--- config.mk ---
export PLATFORM = ihp-sg13g2
export DESIGN_NAME = demux1_8_stream_flat
export DESIGN_NICKNAME = d
export VERILOG_FILES = /design/src/rtl/demux1_8_stream_pkg.sv /design/src/rtl/demux1_8_stream_if.sv /design/src/rtl/demux1_8_stream_skid_buf2.sv /design/src/rtl/demux1_8_stream.sv /design/src/flat_wrapper.sv
export SDC_FILE = /design/constraint.sdc
export NUM_CORES = 1
export LEC_CHECK = 0
export BUFFER_PORTS_ARGS = -buffer_cell sg13g2_buf_2
export CORE_AREA = 18 18 246 181
export CTS_BUF_LIST = sg13g2_buf_4
export DETAILED_ROUTE_END_ITERATION = 10
export DIE_AREA = 0 0 264 199
export GPL_TIMING_DRIVEN = 0
export PLACE_DENSITY = 0.79
export SLEW_MARGIN = 20
export SYNTH_ARGS = -nofsm -noshare
export SYNTH_HDL_FRONTEND = slang
export SYNTH_SLANG_ARGS = --single-unit
--- constraint.sdc ---
create_clock -name clk -period 3.3 [get_ports clk]
set_clock_uncertainty 0.15 [all_clocks]
set_input_delay 0.165 -clock clk [delete_from_list [all_inputs] [get_ports clk]]
set_output_delay 0.165 -clock clk [all_outputs]
set_load 0.03 [all_outputs]
--- src/rtl/demux1_8_stream_pkg.sv ---
// Shared widths and buffer state encoding for the 1:8 stream demultiplexer.
package demux1_8_stream_pkg;

  localparam int ARCH_WIDTH = 32;
  localparam int NCH        = 8;
  localparam int SEL_W      = 3;
  localparam int CNT_W      = 16;

  typedef enum logic [1:0] {
    DM_EMPTY = 2'd0,
    DM_ONE   = 2'd1,
    DM_FULL  = 2'd2
  } dm_state_e;

endpackage

--- src/rtl/demux1_8_stream_if.sv ---
// Upstream word handshake plus the eight-channel downstream handshake.
interface demux1_8_stream_if #(
  parameter int WIDTH = demux1_8_stream_pkg::ARCH_WIDTH
);
  import demux1_8_stream_pkg::*;

  logic             in_valid;
  logic             in_ready;
  logic [SEL_W-1:0] in_sel;
  logic [WIDTH-1:0] in_data;
  logic [NCH-1:0]   out_valid;
  logic [NCH-1:0]   out_ready;
  logic [WIDTH-1:0] out_data;

  // Environment side: produces words and consumes channels.
  modport master (
    output in_valid, in_sel, in_data, out_ready,
    input  in_ready, out_valid, out_data
  );

  // Demultiplexer side.
  modport slave (
    input  in_valid, in_sel, in_data, out_ready,
    output in_ready, out_valid, out_data
  );

endinterface

--- src/rtl/demux1_8_stream_skid_buf2.sv ---
// Generic 2-entry valid/ready buffer; ready depends on registered state only.
module demux1_8_stream_skid_buf2
  import demux1_8_stream_pkg::*;
#(
  parameter int DW = 8
) (
  input  logic          clk,
  input  logic          rst_n,
  input  logic          flush_i,
  input  logic          in_valid_i,
  output logic          in_ready_o,
  input  logic [DW-1:0] in_data_i,
  output logic          out_valid_o,
  input  logic          out_ready_i,
  output logic [DW-1:0] out_data_o
);

  dm_state_e     state_q, state_d;
  logic [DW-1:0] head_q, head_d;
  logic [DW-1:0] tail_q, tail_d;
  logic          push;
  logic          pop;

  // A push coinciding with flush is dropped; a pop still completes.
  assign push = in_valid_i & in_ready_o & ~flush_i;
  assign pop  = out_valid_o & out_ready_i;

  // State and entry registers.
  always_ff @(posedge clk or negedge rst_n) begin
    if (!rst_n) begin
      state_q <= DM_EMPTY;
      head_q  <= '0;
      tail_q  <= '0;
    end else begin
      state_q <= state_d;
      head_q  <= head_d;
      tail_q  <= tail_d;
    end
  end

  // Next-state and entry update.
  always_comb begin
    state_d = state_q;
    head_d  = head_q;
    tail_d  = tail_q;
    unique case (state_q)
      DM_EMPTY: begin
        if (push) begin
          state_d = DM_ONE;
          head_d  = in_data_i;
        end
      end
      DM_ONE: begin
        if (push && pop) begin
          head_d = in_data_i;
        end else if (push) begin
          state_d = DM_FULL;
          tail_d  = in_data_i;
        end else if (pop) begin
          state_d = DM_EMPTY;
        end
      end
      DM_FULL: begin
        if (pop) begin
          state_d = DM_ONE;
          head_d  = tail_q;
        end
      end
      default: state_d = DM_EMPTY;
    endcase
    if (flush_i) begin
      state_d = DM_EMPTY;
    end
  end

  // Handshake outputs from registered state.
  always_comb begin
    in_ready_o  = (state_q != DM_FULL);
    out_valid_o = (state_q != DM_EMPTY);
    out_data_o  = head_q;
  end

endmodule

--- src/rtl/demux1_8_stream.sv ---
// 1:8 stream demultiplexer: FIFO skid buffer, one-hot channel decode, per-channel pop counters.
module demux1_8_stream #(
  parameter int WIDTH = demux1_8_stream_pkg::ARCH_WIDTH,
  parameter int NCH   = demux1_8_stream_pkg::NCH
) (
  input  logic                 clk,
  input  logic                 rst_n,
  input  logic                 flush,
  demux1_8_stream_if.slave     bus,
  output logic                 busy,
  output logic [NCH*16-1:0]    xfer_cnt
);
  import demux1_8_stream_pkg::*;

  localparam int EW = SEL_W + WIDTH;

  logic [EW-1:0]                buf_in;
  logic [EW-1:0]                buf_out;
  logic                         buf_valid;
  logic                         buf_ready;
  logic                         head_ready;
  logic [SEL_W-1:0]             head_sel;
  logic [NCH-1:0]               out_valid;
  logic                         pop;
  logic [NCH-1:0][CNT_W-1:0]    cnt_q, cnt_d;

  assign buf_in = {bus.in_sel, bus.in_data};

  demux1_8_stream_skid_buf2 #(
    .DW (EW)
  ) u_buf (
    .clk         (clk),
    .rst_n       (rst_n),
    .flush_i     (flush),
    .in_valid_i  (bus.in_valid),
    .in_ready_o  (buf_ready),
    .in_data_i   (buf_in),
    .out_valid_o (buf_valid),
    .out_ready_i (head_ready),
    .out_data_o  (buf_out)
  );

  assign head_sel      = buf_out[EW-1 -: SEL_W];
  assign bus.in_ready  = buf_ready;
  assign bus.out_data  = buf_out[WIDTH-1:0];
  assign bus.out_valid = out_valid;
  assign busy          = buf_valid;
  assign xfer_cnt      = cnt_q;
  assign pop           = buf_valid & head_ready;

  // One-hot valid toward the head's channel; only that channel's ready is honoured.
  always_comb begin
    out_valid = '0;
    if (buf_valid) begin
      out_valid[head_sel] = 1'b1;
    end
    head_ready = bus.out_ready[head_sel];
  end

  // Per-channel counter increment on pop, free-running 16-bit wrap.
  always_comb begin
    cnt_d = cnt_q;
    if (pop) begin
      cnt_d[head_sel] = cnt_q[head_sel] + 1'b1;
    end
  end

  // Counter registers, cleared only by reset.
  always_ff @(posedge clk or negedge rst_n) begin
    if (!rst_n) begin
      cnt_q <= '0;
    end else begin
      cnt_q <= cnt_d;
    end
  end

endmodule

--- src/flat_wrapper.sv ---
// flat-port wrapper written by rule: the top's interface ports become plain ports
module demux1_8_stream_flat import demux1_8_stream_pkg::*;
#(
  parameter int WIDTH = demux1_8_stream_pkg::ARCH_WIDTH,
  parameter int NCH   = demux1_8_stream_pkg::NCH
)
  (clk, rst_n, flush, busy, xfer_cnt, bus_in_valid, bus_in_sel, bus_in_data, bus_out_ready, bus_in_ready, bus_out_valid, bus_out_data);
  demux1_8_stream_if #(.WIDTH(WIDTH)) bus_i ();
  input  logic clk;
  input  logic rst_n;
  input  logic flush;
  output logic busy;
  output logic [NCH*16-1:0] xfer_cnt;
  input wire logic [$bits(bus_i.in_valid)-1:0] bus_in_valid;
  input wire logic [$bits(bus_i.in_sel)-1:0] bus_in_sel;
  input wire logic [$bits(bus_i.in_data)-1:0] bus_in_data;
  input wire logic [$bits(bus_i.out_ready)-1:0] bus_out_ready;
  output wire logic [$bits(bus_i.in_ready)-1:0] bus_in_ready;
  output wire logic [$bits(bus_i.out_valid)-1:0] bus_out_valid;
  output wire logic [$bits(bus_i.out_data)-1:0] bus_out_data;
  assign bus_i.in_valid = bus_in_valid;
  assign bus_i.in_sel = bus_in_sel;
  assign bus_i.in_data = bus_in_data;
  assign bus_i.out_ready = bus_out_ready;
  assign bus_in_ready = bus_i.in_ready;
  assign bus_out_valid = bus_i.out_valid;
  assign bus_out_data = bus_i.out_data;
  demux1_8_stream #(.WIDTH(WIDTH), .NCH(NCH)) u_core (.clk(clk), .rst_n(rst_n), .flush(flush), .bus(bus_i), .busy(busy), .xfer_cnt(xfer_cnt));
endmodule
Word-level counts from Yosys, hierarchy flattened
Cells that the tools add are included.
Storage, ports and cells
  flip-flop bits (word level): 200
  bits in latches: 0
  RAM bits: 0
  memory bits (read-only): 0
  input port bits: 47
  output and inout bits: 170
  memories: 0
Cells by class
  add/sub/neg operators: 1
  multiply operators: 0
  divide/modulo/power cells: 0
  magnitude comparators: 2
  eq/ne operators: 10
  shift operators: 0
  muxes and demuxes: 21
  bitwise logic cells: 5
  reductions and logical operators: 8
Operator list (number)
  128-bit bitwise mux: 1
  35-bit 2-to-1 mux: 3
  35-bit case mux with 3 select lines: 1
  16-bit binary-select mux with 3-bit select: 1
  16-bit demux with 3-bit select: 1
  16-bit 2-to-1 mux: 2
  16-bit by 1-bit adder with 16-bit output, second input constant: 1
  2-bit 2-to-1 mux: 6
  3-bit != test, second input constant: 3
  8-bit 2-to-1 mux: 1
  2-bit != test, second input constant: 4
  4-bit AND reduction: 2
  2-bit case mux with 3 select lines: 1
  3-bit by 4-bit < comparator with 1-bit output, second input constant: 1
  4-bit != test, second input constant: 1
  1-bit AND: 3
  1-bit binary-select mux with 3-bit select: 1
  1-bit demux with 3-bit select: 1
  3-bit by 1-bit greater-or-equal comparator with 1-bit output, second input constant: 1
  3-bit AND reduction: 1
  3-bit nonzero test: 1
  2-bit by 1-bit == test with 1-bit output, second input constant: 1
  2-bit == test, second input constant: 1
  1-bit logical AND: 2
  other kinds (4): 6

Logic depth before layout (Yosys ltp)
Gate-level depths: netlist (run 1).
  depth after elaboration: 8
  mapped depth: 13
  gate-level depth less buffers: 7

Hierarchy
From an unflattened synthesis (run 1), not the netlist that was laid out.
Unflattened totals
  cells, all modules: 757
  area total of the unflattened synthesis: 18243.5 µm²
Modules (own cells, without submodules)
  demux1_8_stream: instances 1, cells an instance 549, area each 12330.4 µm², sequential area each 6270.6 µm²
  demux1_8_stream_skid_buf2: instances 1, cells an instance 208, area each 5913.1 µm², sequential area each 3527.2 µm²

Worst setup path after synthesis (run 1)
OpenSTA, ideal clock, no wires.
  path kind: reg-to-reg
  from: register u_core.u_buf.head_q[34] (netlist: u_core.u_buf.out_data_o[34])
  to: register u_core.cnt_q, in the netlist u_core.xfer_cnt[10]
  arrival: 1.518 ns
  setup slack: 1.500 ns
  stages on the path, launching flop included: 12
  path buffers: 4
  period minus slack after synthesis: 1.800 ns
  path through: dfrbpq_1 > buf_16 > buf_16 > mux2_1 > mux4_1 > a21oi_2 > or3_1 > buf_8 > nor4_2 > buf_8 > xnor2_1 > o21ai_1
On the way
  cells in the longest elaborated chain, start to end: 5
  elaborated cells between the ends (all ways): 12
  classes of those cells: 1 x add/sub; 2 x order compare; 7 x mux; 1 x bitwise; 1 x reduce/logical
Ends and longest elaborated chain
  from (decl): RTL line demux1_8_stream_skid_buf2.sv:19  | logic [DW-1:0] head_q, head_d;
  from (signal assigned): RTL line demux1_8_stream_skid_buf2.sv:32  | head_q <= '0;
  from (signal assigned): RTL line demux1_8_stream_skid_buf2.sv:36  | head_q <= head_d;
  branches (longest 5 deep; another with 16-bit by 1-bit adder with 16-bit output)
  to (signal assigned): RTL line demux1_8_stream.sv:73  | cnt_q <= cnt_d;
  to (decl): RTL line demux1_8_stream.sv:25  | logic [NCH-1:0][CNT_W-1:0] cnt_q, cnt_d;
Parallel ways; which one is timed is not known. The select of a mux whose other input is x is not followed.
A chain may end at the register's enable or synchronous reset.

Final worst setup path (run 1)
  from: register u_core.u_buf.head_q[34] (netlist: u_core.u_buf.out_data_o[34])
  to: register u_core.cnt_q, in the netlist u_core.xfer_cnt[31]
Same word-level chain as after synthesis.

==> results of run 1 <==
==> through the flow <==
| stage | util (%) | std cells | setup slack [ns] |
|---|---|---|---|
| floorplan | - | 1102 | 1.500 |
| global placement | 59.19 | 1318 | 0.2612 |
| detailed placement | 61.42 | 1429 | -0.3568 |
| CTS | 65.36 | 1527 | 0.08217 |
| global route | 65.46 | 1528 | 0.08813 |
| finish | 65.46 | 1528 | 0.1498 |
==> layout make-up <==
cell class	count	share of cell area, %
Multi-Input combinational cell	751	34.16
Sequential cell	200	41.44
Buffer	132	6.085
Clock inverter	8	0.1842
Inverter	19	0.4604
Timing Repair Buffer	369	14.66
Clock buffer	49	3.008
==> final timing paths <==
kind                            cells after the start  slack [ns]                                    start                                to
worst max-delay path                               19        0.15  u_core.u_buf.out_data_o[34]$_DFFE_PN0P_   u_core.xfer_cnt[31]$_DFFE_PN0P_
worst min-delay path                                2        0.15          u_core.xfer_cnt[85]$_DFFE_PN0P_   u_core.xfer_cnt[85]$_DFFE_PN0P_
worst max register to register                     19        0.15  u_core.u_buf.out_data_o[34]$_DFFE_PN0P_   u_core.xfer_cnt[31]$_DFFE_PN0P_
worst min register to register                      2        0.15          u_core.xfer_cnt[85]$_DFFE_PN0P_   u_core.xfer_cnt[85]$_DFFE_PN0P_
max in group asynchronous                           7        1.75                                    rst_n  u_core.xfer_cnt[106]$_DFFE_PN0P_
min in group asynchronous                           3        0.16                                    rst_n    u_core.xfer_cnt[8]$_DFFE_PN0P_
==> layer usage <==
metal   wire, µm  track usage (%)
Metal5       366          0.07904
Metal4      2767           0.4734
Metal3     26060            23.51
Metal2     24780            29.32
==> critical path: stages (launching register included) <==
cell,delay [ns]
dfrbpq_1,0.22
buf_16,0.09
buf_4,0.16
buf_16,0.11
buf_2,0.15
buf_16,0.12
buf_2,0.15
buf_8,0.11
buf_2,0.18
mux2_1,0.21
mux4_1,0.25
and2_1,0.12
o21ai_1,0.06
buf_2,0.14
buf_2,0.10
buf_1,0.18
buf_2,0.14
buf_1,0.19
nand3_1,0.11
nand4_1,0.07
==> report_power, final <==
group | internal [mW] | switching, mW
clock | 0.552 | 0.593
sequential | 4.17 | 0.287
combinational | 1.40 | 1.88
total | 6.12 | 2.76
==> flip-flops by register name, indices dropped and copies added (netlist names) <==
register	flops
u_core.u_buf.tail_q	35
u_core.u_buf.state_q	2
u_core.u_buf.out_data_o	35
u_core.xfer_cnt	128
==> synth_stat cells, drive strengths merged, types with 6 or more instances <==
cell type	count	area, µm²
nor2	78	577.0
a221oi	6	87.09
or4	11	159.7
o21ai	122	1107
nand3	29	263.1
or2	10	90.72
mux2	90	1635
nand3b	14	177.8
buf	132	1439
nand4	16	174.2
and2	44	399.2
dfrbpq	200	9798
inv	19	108.9
a21oi	79	727.6
nor2b	10	94.35
nand2b	17	154.2
nor3	17	183.3
a22oi	21	227.8
nand2	151	1100
mux4	16	609.6
xnor2	7	101.6
==> layout by cell type (no fill, tap or decap), drive strengths merged, types with 4 or more instances in the layout <==
master       Yosys  final
a21oi           79     79
nand3           29     29
nor4             4      4
dfrbpq         200    200
or2             10     10
a221oi           6      6
nand3b          14     14
o21ai          122    122
and2            44     44
nand2b          17     17
mux4            16     16
inv             19     27
xnor2            7      7
dlygate4sd3      0     38
mux2            90     90
nor2            78     78
a22oi           21     21
nor3            17     17
nand4           16     16
or4             11     11
nor2b           10     10
nand2          151    151
buf            132    512
==> logic make-up after synthesis <==
logic type	count (synthesis)	share of synthesized area (%)
simple gates	405	18.08
compound gates	231	11.26
flops	200	50.46
buf+inv	151	7.970
mux	106	11.56
xor+xnor	9	0.6727
==> timing repair <==
action / in CTS / in global routing
pin swaps: 2 / 1
setup buffers: 3 / 1
resized for setup: 3 / 5
endpoints found under the hold margin: 72 / 0
endpoints found under the setup margin: 108 / 52
hold buffers: 38 / 0
==> metrics.txt, run 1 <==
outcome=complete, but fails checks; failing checks=fanout limit; actual slew at the worst max-slew pin=0.5424 ns; number of synthesized register bits=200; CTS clk-pin slew, worst paths=0.05 ns; fill count=roughly 1.7k; # diodes=0; yosys warns=1; Setup Crit Path Kind=flop to flop; placed instance area=0.02218 mm²; Die Area=0.05254 mm²; Synth cell types=37; Multi-input gate area=0.008078 mm²; Core Area=0.03612 mm²; Worst VDD drop=0.007340 V; Fmax=0.3174 GHz; IO Count=around 220; number of buffers created by CTS=just under 50; Syn Std Cell Area=0.01942 mm²; synthesis-to-layout area growth=21.76%; CTS tree=built; Seq/Total Area, Yosys=slightly above 50%; Post-Syn Area per Cell=about 18 µm²; H-tree depth=5; Gate Count Post-Synth=1102; CP max FO=8; Max Cap Violations=0; Syn Nets=1149; period utilisation layout=between 90 and 100%; Final Max Slew Viols=0; vias in the first global route=10.09k; via/cell ratio=6.580; Worst Path Required=3.43 ns; die width=264 µm; pwr/cell area=375.8 mW/mm²; Global Route Usage Sum=a little over an eighth; grt total ovfl=0; Die Y=199 µm; cell area after layout=0.02365 mm²; total power=8.886 mW; Synth Flop Type=dfrbpq_1; clock insertion delay at the later pin of the skew report=0.41 ns; routed vias=10.06k; CP startpoint kind=flop; setup TNS=0 ns; Leakage=943.3 nW; Slew headroom=78.37%; final wirelength=53.98 mm; worst hold slack=0.1464 ns; final setup vio count=0; DR pass1 iterations=4; # DRC=0; pins over their fanout limit=1; clock buffer depth=3; CTS sink count=200; clk root buf=buf_4; Tapcells=0; WL per Instance=between 30 and 40 µm; nets@finish=about 1.6k; Final min period=3.150 ns; First DRT Iteration DRCs=919; Critical Path AT=3.28 ns; antenna viol nets, final=0; share of layout cells above drive strength 1=22.97%; gp weighted congestion=0.5358; Port Buf Inserts=roughly 220; largest net degree at the start of global routing=17; initial core utilization=a little over half; final hold vios=0; first-pass GRT wire length=~78 mm; Final HPWL DP=roughly 42 mm; Worst Hold Class=flop to flop; Critical Path End Type=flop; antenna violations before repair=0; RSZ-0062 raised after global routing=no; Reg area=0.009798 mm²; num rows=42
Note: power is estimated with default switching activity, not from simulation.
==> run 2, diff against run 1 <==
--- a/config.mk
+++ b/config.mk
@@ -6,12 +6,13 @@
 export NUM_CORES = 1
 export LEC_CHECK = 0
 export BUFFER_PORTS_ARGS = -buffer_cell sg13g2_buf_2
-export CORE_AREA = 18 18 246 181
+export CORE_AREA = 18 18 180 247
 export CTS_BUF_LIST = sg13g2_buf_4
 export DETAILED_ROUTE_END_ITERATION = 10
-export DIE_AREA = 0 0 264 199
+export DIE_AREA = 0 0 198 265
 export GPL_TIMING_DRIVEN = 0
-export PLACE_DENSITY = 0.79
+export PLACE_DENSITY = 0.78
+export SKIP_LAST_GASP = 1
 export SLEW_MARGIN = 20
 export SYNTH_ARGS = -nofsm -noshare
 export SYNTH_HDL_FRONTEND = slang
==> metrics.txt, run 2 (synthesis gave the netlist of run 1 again) <==
Global Route Usage Sum=13.76% (was 13.20%); switching power=2.742 mW (was 2.760 mW); Net Sw Frac=30.99% (was 31.06%); CP startpoint kind=flop (unchanged); CP max FO=8 (unchanged); antenna violations before repair=0 (unchanged); grt total ovfl=0 (unchanged); cell area after layout=0.02358 mm² (was 0.02365 mm²); number of buffers created by CTS=49 (unchanged); pwr/cell area=375.3 mW/mm² (was 375.8 mW/mm²); gp weighted congestion=0.5539 (was 0.5358); vias in the first global route=10.13k (was 10.09k); nets@finish=1564 (was 1569); Final Max Slew Viols=0 (unchanged); most frequent cells in the layout=buf_2, dfrbpq_1, buf_1, nand2_1, o21ai_1 (unchanged); Critical Path End Type=flop (unchanged); Die Area=0.05247 mm² (was 0.05254 mm²); Final HPWL DP=41.48 mm (was 42.23 mm); Slew headroom=82.32% (was 78.37%); Reg power frac=50.4% (was 50.2%); max reg flops=128 (unchanged); final hold vios=0 (unchanged); CTS clk-pin slew, worst paths=0.05 ns (about the same); actual slew at the worst max-slew pin=0.4433 ns (was 0.5424 ns); most common cell after layout, fill and taps aside=buf_2 (unchanged); worst hold slack=0.1281 ns (was 0.1464 ns); routed vias=10.46k (was 10.06k); Worst Path Required=3.42 ns (was 3.43 ns); fill count=1747 (was 1745); largest net degree at the start of global routing=17 (unchanged); Critical Path AT=3.27 ns (was 3.28 ns); Port Buf Inserts=216 (unchanged); CTS sink count=200 (unchanged); share of layout cells above drive strength 1=22.72% (was 22.97%); Tapcells=0 (unchanged); num rows=60 (was 42); First DRT Iteration DRCs=945 (was 919); Post-Place Cells=1427 (was 1429); pins over their fanout limit=1 (unchanged); CTS tree=built (unchanged); Metal4 wire len=5.483 mm (was 2.767 mm); # diodes=0 (unchanged); clk root buf=buf_4 (unchanged); Clock power frac=13.1% (was 12.9%); CP max-delay cell=xnor2_1 (was mux4_1); Metal2 Routed Length=26.04 mm (was 24.78 mm); combinational share of power=36.5% (was 36.9%); Worst Hold Class=primary input to flop (was flop to flop); final setup vio count=0 (unchanged); fin cells=1523 (was 1528); initial core utilization=52.93% (was 53.76%); die width=198 µm (was 264 µm); worst path cell trace=buf_16, buf_4, buf_16, buf_2, buf_16, buf_2, buf_8, buf_2, a21o_1, nand3_1, a22oi_1, buf_8, buf_1, or3_1, xnor2_1, o21ai_1 (was buf_16, buf_4, buf_16, buf_2, buf_16, buf_2, buf_8, buf_2, mux2_1, mux4_1, and2_1, o21ai_1, buf_2, buf_2, buf_1, buf_2, buf_1, nand3_1, nand4_1); placed instance area=0.02217 mm² (was 0.02218 mm²); DR pass1 iterations=5 (was 4); clock insertion delay at the later pin of the skew report=0.41 ns (about the same); Max Cap Violations=0 (unchanged); via/cell ratio=6.867 (was 6.580); outcome=complete, but fails checks (unchanged); synthesis-to-layout area growth=21.41% (was 21.76%); Setup Crit Path Kind=flop to flop (unchanged); WL per Instance=36.06 µm (was 35.33 µm); Leakage=993.2 nW (was 943.3 nW); antenna viol nets, final=0 (unchanged); IO Count=217 (unchanged); clock buffer depth=3 (unchanged); slowest stage delay, CP=0.35 ns (was 0.25 ns); Post-CTS Setup Repair Bufs=0 (was 3); Die Y=265 µm (was 199 µm); period utilisation layout=95.32% (was 95.46%); failing checks=fanout limit (unchanged); H-tree depth=5 (unchanged); RSZ-0062 raised after global routing=no (unchanged); # DRC=0 (unchanged); first-pass GRT wire length=80.23 mm (was 78.23 mm); Worst VDD drop=0.01366 V (was 0.007340 V); final wirelength=54.93 mm (was 53.98 mm); Fmax=0.3179 GHz (was 0.3174 GHz); P_int=6.105 mW (was 6.125 mW); Core Area=0.03669 mm² (was 0.03612 mm²); WL Metal3=23.30 mm (was 26.06 mm); Final min period=3.145 ns (was 3.150 ns)
==> run 2: changes by cell type in the layout (fill, tap and decap cells not counted) <==
cell,previous run,this run
buf_1,181,179
buf_2,256,254
buf_8,13,11
dlygate4sd3_1,38,39
nor2b_1,8,9
nor2b_2,2,1
==> run 2: area by class of cell <==
cell class | count | area, µm² | share of cell area (%)
inverters | 19 | 108.9 | 0.4617
repair buffers | 364 | 3404 | 14.44
plain buffers | 132 | 1439 | 6.102
clock buffers | 49 | 711.2 | 3.017
multi-input cells | 751 | 8074 | 34.24
flip-flops and latches | 200 | 9798 | 41.55
clock inverters | 8 | 43.55 | 0.1847
==> run 2: metrics by stage <==
step / TNS [ns] / setup slack (ns) / util [%] / total power [mW]
after detailed placement: -28.02 / -0.4424 / 60.43 / 7.640
after global routing: 0 / 0.01876 / 64.27 / 9.189
after floorplan: 0 / 1.500 / - / 6.490
after CTS: 0 / 0.07410 / 64.24 / 8.789
after global placement: 0 / 0.3039 / 58.27 / 7.434
final: 0 / 0.1545 / 64.27 / 8.849
==> run 2: metal layers <==
| metal | share of wire, % | track usage, % |
|---|---|---|
| Metal2 | 47 | 35.63 |
| Metal3 | 42 | 20.24 |
| Metal4 | 10 | 1.023 |
| Metal5 | 0.19 | 0 |
==> run 2: repair_timing <==
action,in CTS,in global routing
hold buffers,39,0
setup endpoints to repair,113,37
gates resized for setup,4,3
hold endpoints to repair,73,0
gates cloned,0,0
==> run 2: critical path, delay by kind of cell, from the launching register on <==
kind	cells	cell delay, ns
flip-flops	1	0.23
buffers and inverters	10	1.48
AO/OA/AOI/OAI	3	0.51
XOR/XNOR	1	0.35
AND/OR/NAND/NOR	2	0.27
==> run 2: power by group through the flow <==
stage | Sequential [mW] | Combinational, mW | Clock (mW)
2_1_floorplan | 4.62 | 1.87 | 0
6_report | 4.46 | 3.23 | 1.16
3_5_place_dp | 4.48 | 3.16 | 0
5_1_grt | 4.50 | 3.43 | 1.25
4_1_cts | 4.45 | 3.19 | 1.15
3_3_place_gp | 4.49 | 2.94 | 0
==> run 2: final timing paths <==
path	start	to	slack (ns)	cells past startpoint
min in group asynchronous	rst_n	u_core.xfer_cnt[99]$_DFFE_PN0P_	0.34	3
hold reg to reg	u_core.xfer_cnt[106]$_DFFE_PN0P_	u_core.xfer_cnt[106]$_DFFE_PN0P_	0.15	2
setup / recovery	u_core.u_buf.out_data_o[34]$_DFFE_PN0P_	u_core.xfer_cnt[38]$_DFFE_PN0P_	0.15	16
hold / removal	bus_out_ready[1]	u_core.u_buf.state_q[1]$_DFFE_PN0P_	0.13	5
max in group asynchronous	rst_n	u_core.u_buf.out_data_o[21]$_DFFE_PN0P_	1.79	6
setup reg to reg	u_core.u_buf.out_data_o[34]$_DFFE_PN0P_	u_core.xfer_cnt[38]$_DFFE_PN0P_	0.15	16
